### src/rtl/mem_stage_if.sv
// Data-bus interface between the MEM stage (master) and the memory system (slave).
interface mem_stage_if;
    logic        bus_req;
    logic        bus_we;
    logic [31:0] bus_addr;
    logic [3:0]  bus_sel;
    logic [31:0] bus_wdata;
    logic        bus_ack;
    logic [31:0] bus_rdata;

    modport master (
        output bus_req, bus_we, bus_addr, bus_sel, bus_wdata,
        input  bus_ack, bus_rdata
    );

    modport slave (
        input  bus_req, bus_we, bus_addr, bus_sel, bus_wdata,
        output bus_ack, bus_rdata
    );
endinterface

### src/rtl/mem_stage.sv
// MEM pipeline stage: big-endian load/store/LL/SC over a req/ack data bus.
// A bus access freezes the pipeline (stallreq) until ack or timeout; the
// completed result is presented in DONE for one unstalled cycle.
module mem_stage #(
    parameter int unsigned TIMEOUT = 16
) (
    input  logic        clk,
    input  logic        rst_n,          // active-high synchronous reset
    input  logic        valid_i,
    input  logic [3:0]  mem_op_i,
    input  logic [31:0] addr_i,
    input  logic [31:0] store_data_i,
    input  logic [31:0] result_i,
    input  logic        en_wb_i,
    input  logic [4:0]  desReg_addr_i,
    input  logic        LLbit_i,
    input  logic        stall_i,
    mem_stage_if.master bus,
    output logic [31:0] result,
    output logic        en_wb,
    output logic [4:0]  desReg_addr,
    output logic        mem_LLbit_en,
    output logic        mem_LLbit_data,
    output logic        stallreq,
    output logic        misalign,
    output logic        bus_err
);

    localparam logic [3:0] OP_LB  = 4'd1;
    localparam logic [3:0] OP_LBU = 4'd2;
    localparam logic [3:0] OP_LH  = 4'd3;
    localparam logic [3:0] OP_LHU = 4'd4;
    localparam logic [3:0] OP_LW  = 4'd5;
    localparam logic [3:0] OP_SB  = 4'd6;
    localparam logic [3:0] OP_SH  = 4'd7;
    localparam logic [3:0] OP_SW  = 4'd8;
    localparam logic [3:0] OP_LL  = 4'd9;
    localparam logic [3:0] OP_SC  = 4'd10;

    localparam logic [7:0] CNT_LAST = 8'(TIMEOUT - 1);

    typedef enum logic [1:0] {IDLE, ACCESS, DONE} state_t;

    state_t      state_q, state_d;
    logic [7:0]  count_q, count_d;
    logic        req_q, req_d;
    logic        we_q, we_d;
    logic [31:0] addr_q, addr_d;
    logic [3:0]  sel_q, sel_d;
    logic [31:0] wdata_q, wdata_d;
    logic [3:0]  op_q, op_d;
    logic [1:0]  off_q, off_d;
    logic [4:0]  dest_q, dest_d;
    logic        en_lat_q, en_lat_d;
    logic [31:0] rdata_q, rdata_d;
    logic        ok_q, ok_d;
    logic        bus_err_q, bus_err_d;

    logic        is_byte, is_half, is_word, is_rd, is_wr, is_sc;
    logic        misalign_c, start_c;
    logic [3:0]  sel_c;
    logic [31:0] wdata_c;
    logic [7:0]  lane_b;
    logic [15:0] lane_h;
    logic [31:0] done_result;

    // Decode the incoming op: access size, direction, alignment, lanes.
    always_comb begin
        is_byte = 1'b0;
        is_half = 1'b0;
        is_word = 1'b0;
        is_rd   = 1'b0;
        is_wr   = 1'b0;
        is_sc   = 1'b0;
        case (mem_op_i)
            OP_LB, OP_LBU: begin is_byte = 1'b1; is_rd = 1'b1; end
            OP_LH, OP_LHU: begin is_half = 1'b1; is_rd = 1'b1; end
            OP_LW, OP_LL:  begin is_word = 1'b1; is_rd = 1'b1; end
            OP_SB:         begin is_byte = 1'b1; is_wr = 1'b1; end
            OP_SH:         begin is_half = 1'b1; is_wr = 1'b1; end
            OP_SW:         begin is_word = 1'b1; is_wr = 1'b1; end
            OP_SC:         begin is_word = 1'b1; is_sc = 1'b1; end
            default: ;
        endcase
        misalign_c = valid_i && ((is_half && addr_i[0]) ||
                                 (is_word && (addr_i[1:0] != 2'b00)));
        // An SC whose reservation is already lost never touches the bus.
        start_c = valid_i && !misalign_c && (is_rd || is_wr || (is_sc && LLbit_i));
        // Big-endian lanes: byte 0 of the word lives in bits [31:24].
        if (is_byte)
            sel_c = 4'b1000 >> addr_i[1:0];
        else if (is_half)
            sel_c = addr_i[1] ? 4'b0011 : 4'b1100;
        else
            sel_c = 4'b1111;
        if (is_wr || is_sc) begin
            if (is_byte)
                wdata_c = {4{store_data_i[7:0]}};
            else if (is_half)
                wdata_c = {2{store_data_i[15:0]}};
            else
                wdata_c = store_data_i;
        end else begin
            wdata_c = 32'h0;
        end
    end

    // Access FSM next state and latched transaction fields.
    always_comb begin
        state_d   = state_q;
        count_d   = count_q;
        req_d     = req_q;
        we_d      = we_q;
        addr_d    = addr_q;
        sel_d     = sel_q;
        wdata_d   = wdata_q;
        op_d      = op_q;
        off_d     = off_q;
        dest_d    = dest_q;
        en_lat_d  = en_lat_q;
        rdata_d   = rdata_q;
        ok_d      = ok_q;
        bus_err_d = 1'b0;
        case (state_q)
            IDLE: begin
                if (start_c) begin
                    state_d  = ACCESS;
                    count_d  = 8'd0;
                    req_d    = 1'b1;
                    we_d     = is_wr || is_sc;
                    addr_d   = {addr_i[31:2], 2'b00};
                    sel_d    = sel_c;
                    wdata_d  = wdata_c;
                    op_d     = mem_op_i;
                    off_d    = addr_i[1:0];
                    dest_d   = desReg_addr_i;
                    en_lat_d = en_wb_i;
                    ok_d     = 1'b0;
                end
            end
            ACCESS: begin
                // Ack wins over timeout when both land on the same cycle.
                if (bus.bus_ack) begin
                    rdata_d = bus.bus_rdata;
                    ok_d    = 1'b1;
                    req_d   = 1'b0;
                    we_d    = 1'b0;
                    state_d = DONE;
                end else if (count_q == CNT_LAST) begin
                    bus_err_d = 1'b1;
                    ok_d      = 1'b0;
                    req_d     = 1'b0;
                    we_d      = 1'b0;
                    state_d   = DONE;
                end else begin
                    count_d = count_q + 8'd1;
                end
            end
            DONE: begin
                if (!stall_i)
                    state_d = IDLE;
            end
            default: state_d = IDLE;
        endcase
    end

    // State and bus register update; reset clears everything, even mid-access.
    always_ff @(posedge clk) begin
        if (rst_n) begin
            state_q   <= IDLE;
            count_q   <= 8'd0;
            req_q     <= 1'b0;
            we_q      <= 1'b0;
            addr_q    <= 32'h0;
            sel_q     <= 4'h0;
            wdata_q   <= 32'h0;
            op_q      <= 4'h0;
            off_q     <= 2'b00;
            dest_q    <= 5'd0;
            en_lat_q  <= 1'b0;
            rdata_q   <= 32'h0;
            ok_q      <= 1'b0;
            bus_err_q <= 1'b0;
        end else begin
            state_q   <= state_d;
            count_q   <= count_d;
            req_q     <= req_d;
            we_q      <= we_d;
            addr_q    <= addr_d;
            sel_q     <= sel_d;
            wdata_q   <= wdata_d;
            op_q      <= op_d;
            off_q     <= off_d;
            dest_q    <= dest_d;
            en_lat_q  <= en_lat_d;
            rdata_q   <= rdata_d;
            ok_q      <= ok_d;
            bus_err_q <= bus_err_d;
        end
    end

    // Extract and extend the loaded lane for the completed instruction.
    always_comb begin
        case (off_q)
            2'd0:    lane_b = rdata_q[31:24];
            2'd1:    lane_b = rdata_q[23:16];
            2'd2:    lane_b = rdata_q[15:8];
            default: lane_b = rdata_q[7:0];
        endcase
        lane_h = off_q[1] ? rdata_q[15:0] : rdata_q[31:16];
        case (op_q)
            OP_LB:        done_result = {{24{lane_b[7]}}, lane_b};
            OP_LBU:       done_result = {24'h0, lane_b};
            OP_LH:        done_result = {{16{lane_h[15]}}, lane_h};
            OP_LHU:       done_result = {16'h0, lane_h};
            OP_LW, OP_LL: done_result = rdata_q;
            OP_SC:        done_result = 32'd1;
            default:      done_result = 32'h0;
        endcase
        if (!ok_q)
            done_result = 32'h0;
    end

    // Stage outputs toward MEM/WB and the hazard unit.
    always_comb begin
        stallreq       = 1'b0;
        misalign       = 1'b0;
        result         = 32'h0;
        en_wb          = 1'b0;
        desReg_addr    = 5'd0;
        mem_LLbit_en   = 1'b0;
        mem_LLbit_data = 1'b0;
        if (!rst_n) begin
            case (state_q)
                IDLE: begin
                    misalign    = misalign_c;
                    result      = result_i;
                    desReg_addr = desReg_addr_i;
                    en_wb       = valid_i && en_wb_i;
                    if (misalign_c) begin
                        en_wb = 1'b0;
                    end else if (start_c) begin
                        stallreq = 1'b1;
                        en_wb    = 1'b0;
                    end else if (valid_i && is_sc) begin
                        // Failed SC: resolves here with no bus traffic.
                        result = 32'h0;
                    end
                end
                ACCESS: begin
                    stallreq    = 1'b1;
                    desReg_addr = dest_q;
                end
                DONE: begin
                    result         = done_result;
                    desReg_addr    = dest_q;
                    en_wb          = ok_q && en_lat_q &&
                                     !(op_q == OP_SB || op_q == OP_SH || op_q == OP_SW);
                    mem_LLbit_en   = ok_q && (op_q == OP_LL || op_q == OP_SC);
                    mem_LLbit_data = ok_q && (op_q == OP_LL);
                end
                default: ;
            endcase
        end
    end

    assign bus.bus_req   = req_q;
    assign bus.bus_we    = we_q;
    assign bus.bus_addr  = addr_q;
    assign bus.bus_sel   = sel_q;
    assign bus.bus_wdata = wdata_q;
    assign bus_err       = bus_err_q;

endmodule

### src/flat_wrapper.sv
// flat-port wrapper written by rule: the top's interface ports become plain ports
module mem_stage_flat 
#(
    parameter int unsigned TIMEOUT = 16
)
  (clk, rst_n, valid_i, mem_op_i, addr_i, store_data_i, result_i, en_wb_i, desReg_addr_i, LLbit_i, stall_i, result, en_wb, desReg_addr, mem_LLbit_en, mem_LLbit_data, stallreq, misalign, bus_err, bus_bus_req, bus_bus_we, bus_bus_addr, bus_bus_sel, bus_bus_wdata, bus_bus_ack, bus_bus_rdata);
  mem_stage_if bus_i ();
  input  logic clk;
  input  logic rst_n;
  input  logic valid_i;
  input  logic [3:0] mem_op_i;
  input  logic [31:0] addr_i;
  input  logic [31:0] store_data_i;
  input  logic [31:0] result_i;
  input  logic en_wb_i;
  input  logic [4:0] desReg_addr_i;
  input  logic LLbit_i;
  input  logic stall_i;
  output logic [31:0] result;
  output logic en_wb;
  output logic [4:0] desReg_addr;
  output logic mem_LLbit_en;
  output logic mem_LLbit_data;
  output logic stallreq;
  output logic misalign;
  output logic bus_err;
  output wire logic [$bits(bus_i.bus_req)-1:0] bus_bus_req;
  output wire logic [$bits(bus_i.bus_we)-1:0] bus_bus_we;
  output wire logic [$bits(bus_i.bus_addr)-1:0] bus_bus_addr;
  output wire logic [$bits(bus_i.bus_sel)-1:0] bus_bus_sel;
  output wire logic [$bits(bus_i.bus_wdata)-1:0] bus_bus_wdata;
  input wire logic [$bits(bus_i.bus_ack)-1:0] bus_bus_ack;
  input wire logic [$bits(bus_i.bus_rdata)-1:0] bus_bus_rdata;
  assign bus_bus_req = bus_i.bus_req;
  assign bus_bus_we = bus_i.bus_we;
  assign bus_bus_addr = bus_i.bus_addr;
  assign bus_bus_sel = bus_i.bus_sel;
  assign bus_bus_wdata = bus_i.bus_wdata;
  assign bus_i.bus_ack = bus_bus_ack;
  assign bus_i.bus_rdata = bus_bus_rdata;
  mem_stage #(.TIMEOUT(TIMEOUT)) u_core (.clk(clk), .rst_n(rst_n), .valid_i(valid_i), .mem_op_i(mem_op_i), .addr_i(addr_i), .store_data_i(store_data_i), .result_i(result_i), .en_wb_i(en_wb_i), .desReg_addr_i(desReg_addr_i), .LLbit_i(LLbit_i), .stall_i(stall_i), .bus(bus_i), .result(result), .en_wb(en_wb), .desReg_addr(desReg_addr), .mem_LLbit_en(mem_LLbit_en), .mem_LLbit_data(mem_LLbit_data), .stallreq(stallreq), .misalign(misalign), .bus_err(bus_err));
endmodule
### config.mk
export PLATFORM = ihp-sg13g2
export DESIGN_NAME = mem_stage_flat
export DESIGN_NICKNAME = d
export VERILOG_FILES = /design/src/rtl/mem_stage_if.sv /design/src/rtl/mem_stage.sv /design/src/flat_wrapper.sv
export SDC_FILE = /design/constraint.sdc
export NUM_CORES = 1
export LEC_CHECK = 0
export ABC_AREA = 1
export BUFFER_PORTS_ARGS = -buffer_cell sg13g2_buf_2
export CORE_MARGIN = 24
export CORE_UTILIZATION = 40
export DETAILED_ROUTE_END_ITERATION = 7
export PLACE_DENSITY = 0.69
export SYNTH_ARGS = -nofsm -noshare
export SYNTH_HDL_FRONTEND = slang
export SYNTH_SLANG_ARGS = --single-unit
### constraint.sdc
create_clock -name clk -period 1.2 [get_ports clk]
set_input_delay 0.06 -clock clk [delete_from_list [all_inputs] [get_ports clk]]
set_output_delay 0.06 -clock clk [all_outputs]
set_load 0.1 [all_outputs]
==> results of run 1 <==
routing by layer:
metal	share of wire [%]	wire length [um]	global-route usage, %	vias to the layer above
Metal5	0.0069	3	0	-
Metal4	5.8	2510	0.369	2
Metal3	42	18400	16.7	359
Metal2	52	22400	25.8	3920
Metal1	-	-	-	4273
Yosys cell counts (2+ instances only):
| library cell | instances | area share, % |
|---|---|---|
| a21oi_1 | 139 | 10 |
| a22oi_1 | 42 | 3.6 |
| and2_1 | 2 | 0.14 |
| and3_1 | 2 | 0.20 |
| buf_1 | 37 | 2.1 |
| buf_2 | 6 | 0.43 |
| buf_4 | 17 | 2.0 |
| buf_8 | 7 | 1.3 |
| dfrbpq_1 | 124 | 48 |
| inv_1 | 111 | 4.8 |
| inv_2 | 5 | 0.29 |
| mux2_1 | 6 | 0.86 |
| nand2_1 | 65 | 3.7 |
| nand2_2 | 4 | 0.35 |
| nand2b_1 | 28 | 2.0 |
| nand3_1 | 44 | 3.2 |
| nand4_1 | 8 | 0.69 |
| nor2_1 | 55 | 3.2 |
| nor2_2 | 5 | 0.43 |
| nor2b_1 | 12 | 0.86 |
| nor3_1 | 7 | 0.50 |
| nor4_1 | 3 | 0.26 |
| o21ai_1 | 136 | 9.8 |
| xor2_1 | 2 | 0.23 |
cell families (layout without fill, tap and decap cells):
| logic type | after synthesis | in the layout | synth area share [%] |
|---|---|---|---|
| AO/OA/AOI/OAI | 317 | 317 | 23.4 |
| XOR/XNOR | 3 | 3 | 0.345 |
| buffers and inverters | 185 | 749 | 11.4 |
| flip-flops | 124 | 124 | 48.2 |
| multiplexers | 6 | 6 | 0.863 |
| other | 2 | 126 | 0.115 |
| AND/OR/NAND/NOR | 237 | 237 | 15.8 |
report_power, final:
group / internal, mW / switching [mW] / total, mW
Combinational: 1.33 / 1.70 / 3.02
Sequential: 5.88 / 0.0949 / 5.98
Clock: 3.97 / 1.63 / 5.61
Total: 11.2 / 3.42 / 14.6
repair_timing:
item | CTS | global route
pin swaps | 27 | 57
hold endpoints to repair | 91 | 0
setup buffers | 19 | 39
gates resized for setup | 64 | 162
setup endpoints to repair | 129 | 153
hold buffers | 91 | 0
worst register-to-register path, stage delays in order, from the launching register on:
cell and delay (ps):
dfrbpq_2 210, nor2_2 90, buf_1 90, buf_2 80, buf_1 70, nand4_1 150, buf_2 150, nor2_2 90
buf_8 120, buf_16 90, a22oi_1 50, nor2_1 90
path summary, 6_finish.rpt:
| check | end | cells after the start | start | slack [ps] |
|---|---|---|---|---|
| hold reg to reg | u_core.bus.bus_addr[3] | 2 | u_core.bus.bus_addr[3] | 280 |
| setup reg to reg | u_core.bus.bus_wdata[24] | 11 | u_core.state_q[1] | -230 |
| hold / removal | u_core.op_q[2] | 4 | mem_op_i[2] | 40 |
| setup / recovery | result[16] | 12 | u_core.off_q[1] | -460 |
stage by stage:
step	hold slack [ps]	util (%)
global placement	210	59.5
global route	22.5	75.4
CTS	0.593	70.9
detailed placement	209	59.5
floorplan	121	-
finish	40.0	75.4
state kept, by name, summed over array words and instances (netlist names):
signal / flops
u_core.bus.bus_we: 1
u_core.bus.bus_addr: 30
u_core.count_q: 8
u_core.rdata_q: 32
u_core.off_q: 2
u_core.op_q: 4
u_core.en_lat_q: 1
u_core.state_q: 2
u_core.bus.bus_wdata: 32
u_core.bus.bus_req: 1
u_core.ok_q: 1
u_core.bus_err: 1
u_core.dest_q: 5
u_core.bus.bus_sel: 4
area by class of cell:
| cell class | count | area [um2] |
|---|---|---|
| flip-flops and latches | 124 | 6090 |
| multi-input cells | 563 | 5500 |
| fillers | 1227 | 7560 |
| clock buffers | 51 | 1520 |
| repair buffers | 577 | 8480 |
| tie cells | 126 | 914 |
| inverters | 117 | 711 |
| clock inverters | 4 | 21.8 |
==> metrics.txt, run 1 <==
Slew HR=88.6%; Post-DP HPWL=slightly above 30000 um; max-slew violation count=0; worst min path class=primary input to register; number of I/O port buffers=254; CTS tree=built; Vias=8554; total clock sinks=124; GR Util All Layers=10.5%; Seq/Total Area, Yosys=around half; Post-Layout Cell Count=1562; post-route design area=around 0.023 mm2; Critical Path End Type=output port; syn_area_per_cell=14.4 um2; FP Rows=46; Worst IR Drop VDD=between 15 and 20 mV; die area=0.0509 mm2; RSZ-0062 raised after global routing=true; largest net degree at the start of global routing=17; setup_tns=-25470 ps; Cell Area, Placed=0.0183 mm2; synthesis-to-layout area growth=84.2%; CP arrival=between 1500 and 2000 ps; GPL Wtd Cong=between 0.6 and 0.7; Synth cell types=31; Pre-Repair DR Iteration Count=4; WL final=between 40000 and 50000 um; overall power=14.6 mW; Max FO, Critical Path=5; Placed Instances=1373; CP delay by family, top=buffers and inverters; Clock Path Buffers=3; f_max=0.602 GHz; antenna cells=0; initial antenna violation count=0; vias in the first global route=~8500; Tapcells=0; DR iter-0 viols=roughly 530; pwr/cell area=629 mW/mm2; Layout Skew=8.79 ps; Most common cell on crit path=o21ai_1; cell count after synthesis=874; CP Class=register to output port; IO Pins=257; Max H-tree Level=5; most frequent cells in the layout=243 x buf_2, 136 x o21ai_1, 127 x buf_1; critical path's largest stage delay=about 200 ps; routed vias/inst=approximately 5.5; max-fanout violation count=1; Synthesis Warnings=1; hold violation total from the final report=0; first-pass GRT wire length=60500 um; status=finished, violations left; die width=between 200 and 250 um; Leak=roughly 750 nW; Slew @ Worst Pin=~280 ps; DRC Markers=0; CP max stage cell=dfrbpq_2; Final Cycle Share=138%; Required @ worst endpoint=~1100 ps; # setup viols final=130; CP bufs+invs=5; top_reg_cell synth=dfrbpq_1; CTS root buffer=buf_8; startpoint types=register; Die H=226 um; Detail Route Antenna Nets=0; layout cell share with drive strength beyond 1=33.9%; most common cell after layout, fill and taps aside=buf_2; Overflow after GRT=0; number of CTS-inserted buffers=49; routed len/inst=27.7 um; Placeable Area=0.0308 mm2; DP Worst Slack=-208 ps; Worst-Skew Late Latency=370 ps; clock-pin transition on the worst setup and hold timing paths=about 20 ps; cell chain of the critical path=inv_4, nand2_2, o21ai_1, nand2_1, nand4_1, o21ai_1, buf_4, buf_1, a21oi_1, o21ai_1, buf_2, buf_16; Post-Syn Area=0.0126 mm2; Max-cap violations=0; post-route minimum period=roughly 1700 ps; initial core utilization=41.0%; fin nets=1702; fin worst setup slack=-462 ps; failing checks=fanout limit, setup timing; register bit total from synthesis=between 100 and 150
Power figures use the tool's default switching activity.
==> inputs of run 2 (changes only) <==
--- a/config.mk
+++ b/config.mk
@@ -7,10 +7,12 @@
 export LEC_CHECK = 0
 export ABC_AREA = 1
 export BUFFER_PORTS_ARGS = -buffer_cell sg13g2_buf_2
+export CAP_MARGIN = 5
 export CORE_MARGIN = 24
 export CORE_UTILIZATION = 40
 export DETAILED_ROUTE_END_ITERATION = 7
-export PLACE_DENSITY = 0.69
+export PLACE_DENSITY = 0.64
+export SLEW_MARGIN = 20
 export SYNTH_ARGS = -nofsm -noshare
 export SYNTH_HDL_FRONTEND = slang
 export SYNTH_SLANG_ARGS = --single-unit
==> run 2 against run 1 <==
Against the previous run:
- the flow still finishes with violations (fanout limit, setup timing)
- non-clock buffer count up 17
- combinational power up 2%
- design area up 2.3%
- clock skew down 4.0 ps
- wire length down 0.44%
==> metrics.txt, run 2 (synthesis results as in run 1) <==
status=finished, violations left (unchanged); failing checks=fanout limit, setup timing (unchanged); WL final=43100 um (was 43300 um); initial core utilization=41.0% (unchanged); Vias=8542 (was 8554); Worst-Skew Late Latency=370 ps (about the same); DP Worst Slack=-130 ps (was -208 ps); Clk pwr share=38.1% (was 38.4%); Max FO, Critical Path=5 (unchanged); initial antenna violation count=0 (unchanged); Comb power frac=21.1% (was 20.7%); Switching Share=23.2% (was 23.4%); startpoint types=register (unchanged); Required @ worst endpoint=1140 ps (about the same); Post-DP HPWL=30900 um (was 31000 um); routed len/inst=27.3 um (was 27.7 um); overall power=14.6 mW (about the same); worst min path class=primary input to register (unchanged); routed vias/inst=5.41 (was 5.48); Post-Layout Cell Count=1578 (was 1562); FP Rows=46 (unchanged); WHS=21.7 ps (was 40.0 ps); multi-input logic area=0.00552 mm2 (was 0.00550 mm2); Overflow after GRT=0 (unchanged); Max H-tree Level=5 (unchanged); Layout Skew=4.78 ps (was 8.79 ps); most frequent cells in the layout=250 x buf_2, 136 x o21ai_1, 124 x buf_1, 124 x tiehi, 117 x dfrbpq_1 (was 243 x buf_2, 136 x o21ai_1, 127 x buf_1); Tapcells=0 (unchanged); Final Cycle Share=144% (was 138%); Placed Instances=1374 (was 1373); CP arrival=1670 ps (was 1600 ps); setup_tns=-19400 ps (was -25470 ps); # setup viols final=125 (was 130); die area=0.0509 mm2 (unchanged); number of I/O port buffers=254 (unchanged); Cell Area, Placed=0.0184 mm2 (was 0.0183 mm2); layout cell share with drive strength beyond 1=34.7% (was 33.9%); Placeable Area=0.0308 mm2 (unchanged); Detail Route Antenna Nets=0 (unchanged); Final Util=77.2% (was 75.4%); register share of total power=40.8% (was 40.9%); post-route design area=0.0238 mm2 (was 0.0232 mm2); Max-cap violations=0 (unchanged); pwr/cell area=616 mW/mm2 (was 629 mW/mm2); Leak=724 nW (was 754 nW); max-slew violation count=0 (unchanged); largest net degree at the start of global routing=17 (unchanged); max-fanout violation count=1 (unchanged); DR iter-0 viols=491 (was 531); CP Class=register to output port (unchanged); clock-pin transition on the worst setup and hold timing paths=30 ps (was 20 ps); fin nets=1719 (was 1702); Critical Path End Type=output port (unchanged); antenna cells=0 (unchanged); switching power=3.40 mW (was 3.42 mW); Clock Path Buffers=3 (unchanged); post-route minimum period=1730 ps (was 1660 ps); total clock sinks=124 (unchanged); Sequential cell area=0.00609 mm2 (unchanged); Die H=226 um (unchanged); filler instances=1251 (was 1227); most common cell after layout, fill and taps aside=buf_2 (unchanged); f_max=0.579 GHz (was 0.602 GHz); vias in the first global route=8351 (was 8478); GR Util All Layers=10.5% (about the same); fin worst setup slack=-528 ps (was -462 ps); Slew @ Worst Pin=238 ps (was 285 ps); CTS root buffer=buf_8 (unchanged); CTS tree=built (unchanged); DRC Markers=0 (unchanged); internal power=11.2 mW (about the same); Pre-Repair DR Iteration Count=4 (unchanged); RSZ-0062 raised after global routing=true (unchanged); Slew HR=90.5% (was 88.6%); die width=226 um (unchanged); GPL Wtd Cong=0.598 (was 0.612); IO Pins=257 (unchanged); number of CTS-inserted buffers=49 (unchanged); hold violation total from the final report=0 (unchanged); synthesis-to-layout area growth=88.4% (was 84.2%); Worst IR Drop VDD=22.6 mV (was 15.9 mV); first-pass GRT wire length=60100 um (was 60500 um)
==> run 2: changes by cell type in the layout (fill, tap and decap cells not counted), moves of 3 or more <==
cell           delta
buf_1             -3
nand2_1           +3
buf_2             +7
a21oi_2           +6
buf_16            +6
buf_8            +12
nand2_2           -3
dlygate4sd3_1     +4
buf_4            -10
a21oi_1           -6
==> run 2: power groups by stage <==
stage	Sequential, mW	Clock, mW	Combinational (mW)
2_1_floorplan	6.39	0	1.01
3_3_place_gp	6.00	0	2.40
3_5_place_dp	6.01	0	2.42
4_1_cts	5.97	5.61	2.68
5_1_grt	5.99	5.84	3.25
6_report	5.98	5.58	3.09
==> run 2: routing by layer <==
layer	vias up	GRT usage, %	wire length (um)
Metal1	4325	-	-
Metal2	3948	26.9	23100
Metal3	269	16.0	18000
Metal4	0	0.146	2020
Metal5	-	0	0
==> run 2: path summary, 6_finish.rpt <==
kind         slack (ps)           endpoint         startpoint  cells after the start
max                -530         result[21]     u_core.op_q[3]                      9
min                  20     u_core.op_q[2]        mem_op_i[2]                      4
max reg2reg        -100  u_core.count_q[1]  u_core.state_q[1]                     11
min reg2reg         290  u_core.count_q[5]  u_core.count_q[5]                      2
==> run 2: cell type report <==
class / count / share of cell area, %
multi-input combinational: 563 / 23.2
inverter: 117 / 2.96
sequential: 124 / 25.6
clock inverter: 4 / 0.0916
clock buffer: 50 / 6.36
timing repair buffer: 594 / 37.9
tie: 126 / 3.85
==> run 2: worst max-delay path: stages (launching register included) <==
cell and delay, ps:
dfrbpq_2 190, nor2_2 110, buf_1 110, nand4_1 170
o21ai_1 130, buf_8 140, buf_8 70, a21oi_2 30
o21ai_1 190, buf_16 150
==> run 2: what timing repair did <==
item | 4_1_cts | 5_1_grt
hold endpoints to repair | 95 | 0
pin swaps | 30 | 79
setup buffers | 31 | 37
endpoints found under the setup margin | 91 | 140
hold buffers | 95 | 0
resized for setup | 62 | 184
==> inputs of run 3 (changes only) <==
--- a/config.mk
+++ b/config.mk
@@ -11,6 +11,7 @@
 export CORE_MARGIN = 24
 export CORE_UTILIZATION = 40
 export DETAILED_ROUTE_END_ITERATION = 7
+export HOLD_SLACK_MARGIN = 0.03
 export PLACE_DENSITY = 0.64
 export SLEW_MARGIN = 20
 export SYNTH_ARGS = -nofsm -noshare
==> run 3 against run 2 <==
Against the previous run:
- the run still ends with fanout limit, setup timing unresolved
- sequential share of layout area shrank 0.24 points
- wire length grew 2.3%
- design area grew 0.96%
- register-to-register slack is essentially flat
- largest power group unchanged
- critical path depth is the same
- cell count grew 0.82%
- critical endpoint unchanged
- clock-buffer cell count is the same
- setup slack gained 7.6 ps
==> metrics.txt, run 3 (synthesis results as in run 1) <==
status=finished, violations left (unchanged); failing checks=fanout limit, setup timing (unchanged); CTS tree=built (unchanged); total clock sinks=124 (unchanged); Critical Path End Type=output port (unchanged); die area=0.0509 mm2 (unchanged); Vias=8695 (was 8542); most common cell after layout, fill and taps aside=buf_2 (unchanged); Max-cap violations=0 (unchanged); Max H-tree Level=5 (unchanged); fin nets=1732 (was 1719); Detail Route Antenna Nets=0 (unchanged); overall power=14.7 mW (was 14.6 mW); die width=226 um (unchanged); FP Rows=46 (unchanged); initial antenna violation count=0 (unchanged); CP Class=register to output port (unchanged); Layout Skew=4.73 ps (was 4.78 ps); max-fanout violation count=1 (unchanged); number of I/O port buffers=254 (unchanged); Tapcells=0 (unchanged); Required @ worst endpoint=1140 ps (about the same); GPL Wtd Cong=0.598 (unchanged); Slew HR=90.6% (was 90.5%); number of CTS-inserted buffers=49 (unchanged); post-route minimum period=1720 ps (was 1730 ps); cell chain of the critical path=nor2_2, buf_1, nand4_1, o21ai_1, buf_8, buf_8, a21oi_2, o21ai_1, buf_16 (unchanged); Slew @ Worst Pin=236 ps (was 238 ps); most frequent cells in the layout=249 x buf_2, 136 x o21ai_1, 126 x buf_1 (was 250 x buf_2, 136 x o21ai_1, 124 x buf_1, 124 x tiehi, 117 x dfrbpq_1); DP Worst Slack=-130 ps (unchanged); # setup viols final=120 (was 125); worst min path class=primary input to register (unchanged); critical path's largest stage delay=190 ps (about the same); Max FO, Critical Path=5 (unchanged); layout cell share with drive strength beyond 1=34.2% (was 34.7%); routed vias/inst=5.47 (was 5.41); multi-input logic area=0.00550 mm2 (was 0.00552 mm2); CP max stage cell=dfrbpq_2 (unchanged); WL final=44100 um (was 43100 um); Sequential cell area=0.00609 mm2 (unchanged); f_max=0.581 GHz (was 0.579 GHz); antenna cells=0 (unchanged); Die H=226 um (unchanged); vias in the first global route=8396 (was 8351); first-pass GRT wire length=60600 um (was 60100 um); IO Pins=257 (unchanged); CTS root buffer=buf_8 (unchanged); Pre-Repair DR Iteration Count=4 (unchanged); filler instances=1212 (was 1251); Worst-Skew Late Latency=370 ps (about the same); startpoint types=register (unchanged); fin worst setup slack=-520 ps (was -528 ps); Clock Path Buffers=3 (unchanged); clock-pin transition on the worst setup and hold timing paths=30 ps (about the same); synthesis-to-layout area growth=90.2% (was 88.4%); pwr/cell area=612 mW/mm2 (was 616 mW/mm2); Worst IR Drop VDD=21.1 mV (was 22.6 mV); routed len/inst=27.7 um (was 27.3 um); Leak=719 nW (was 724 nW); DR iter-0 viols=462 (was 491); initial core utilization=41.0% (unchanged); Post-DP HPWL=30900 um (unchanged); GR Util All Layers=10.5% (about the same); Final Util=77.9% (was 77.2%); RSZ-0062 raised after global routing=true (unchanged); largest net degree at the start of global routing=17 (unchanged); DRC Markers=0 (unchanged); max-slew violation count=0 (unchanged); Placeable Area=0.0308 mm2 (unchanged); Final Cycle Share=143% (was 144%); hold violation total from the final report=0 (unchanged); CP bufs+invs=4 (unchanged); Overflow after GRT=0 (unchanged); CP delay by family, top=buffers and inverters (unchanged); CP arrival=1660 ps (was 1670 ps)
==> run 3: cell count changes in the layout (fill, tap and decap cells not counted), sizes merged <==
cell         previous run  this run
dlygate4sd3            95       106
buf                   549       551
==> run 3: metrics by stage <==
| stage | std cells | TNS [ps] | hold WS, ps | instance area, um2 |
|---|---|---|---|---|
| 2_1_floorplan | 998 | -10250 | 121 | 13700 |
| 4_1_cts | 1562 | -15230 | 30.9 | 22200 |
| 6_report | 1591 | -19160 | 53.0 | 24000 |
| 3_5_place_dp | 1374 | -5370 | 219 | 18400 |
| 3_3_place_gp | 1374 | -3460 | 212 | 18400 |
| 5_1_grt | 1591 | -28860 | 34.8 | 24000 |
==> run 3: layout make-up <==
class / count / share of cell area [%]
clock buffer: 50 / 6.30
clock inverter: 4 / 0.0908
tie: 126 / 3.81
inverter: 117 / 2.93
multi-input combinational: 563 / 22.9
sequential: 124 / 25.4
timing repair buffer: 607 / 38.5
==> run 3: per-layer routing <==
metal	GRT usage, %	part of all wire, %	routed length (um)
Metal2	27.1	53	23500
Metal5	0	0.0068	3
Metal4	0.257	5.4	2380
Metal3	16.1	41	18300
==> run 3: path summary, 6_finish.rpt <==
kind / start / end / slack, ps / cells after the start
worst max-delay path: u_core.op_q[3] / result[21] / -520 / 9
worst min-delay path: store_data_i[27] / u_core.bus.bus_wdata[27] / 50 / 5
worst max register to register: u_core.count_q[1] / u_core.count_q[5] / -110 / 10
worst min register to register: u_core.count_q[5] / u_core.count_q[5] / 280 / 2
==> run 3: power breakdown <==
part | internal (mW) | switching, mW
combinational | 1.42 | 1.71
sequential | 5.88 | 0.0939
clock | 3.96 | 1.62
==> run 3: timing repair <==
action                                 4_1_cts  5_1_grt
endpoints found under the hold margin      106        0
gates resized for setup                     62      183
pin swaps                                   30       69
setup endpoints to repair                   91      140
setup buffers                               31       39
hold buffers                               106        0
==> run 3: worst register-to-register path: stages, from the launching register on <==
cell and delay (ps):
dfrbpq_1 200, nand2_1 100, nor2b_1 140, and2_1 140
nand2_1 70, nand3_1 110, nand2_2 80, buf_8 100
buf_1 80, a21oi_2 60, nor2b_1 110
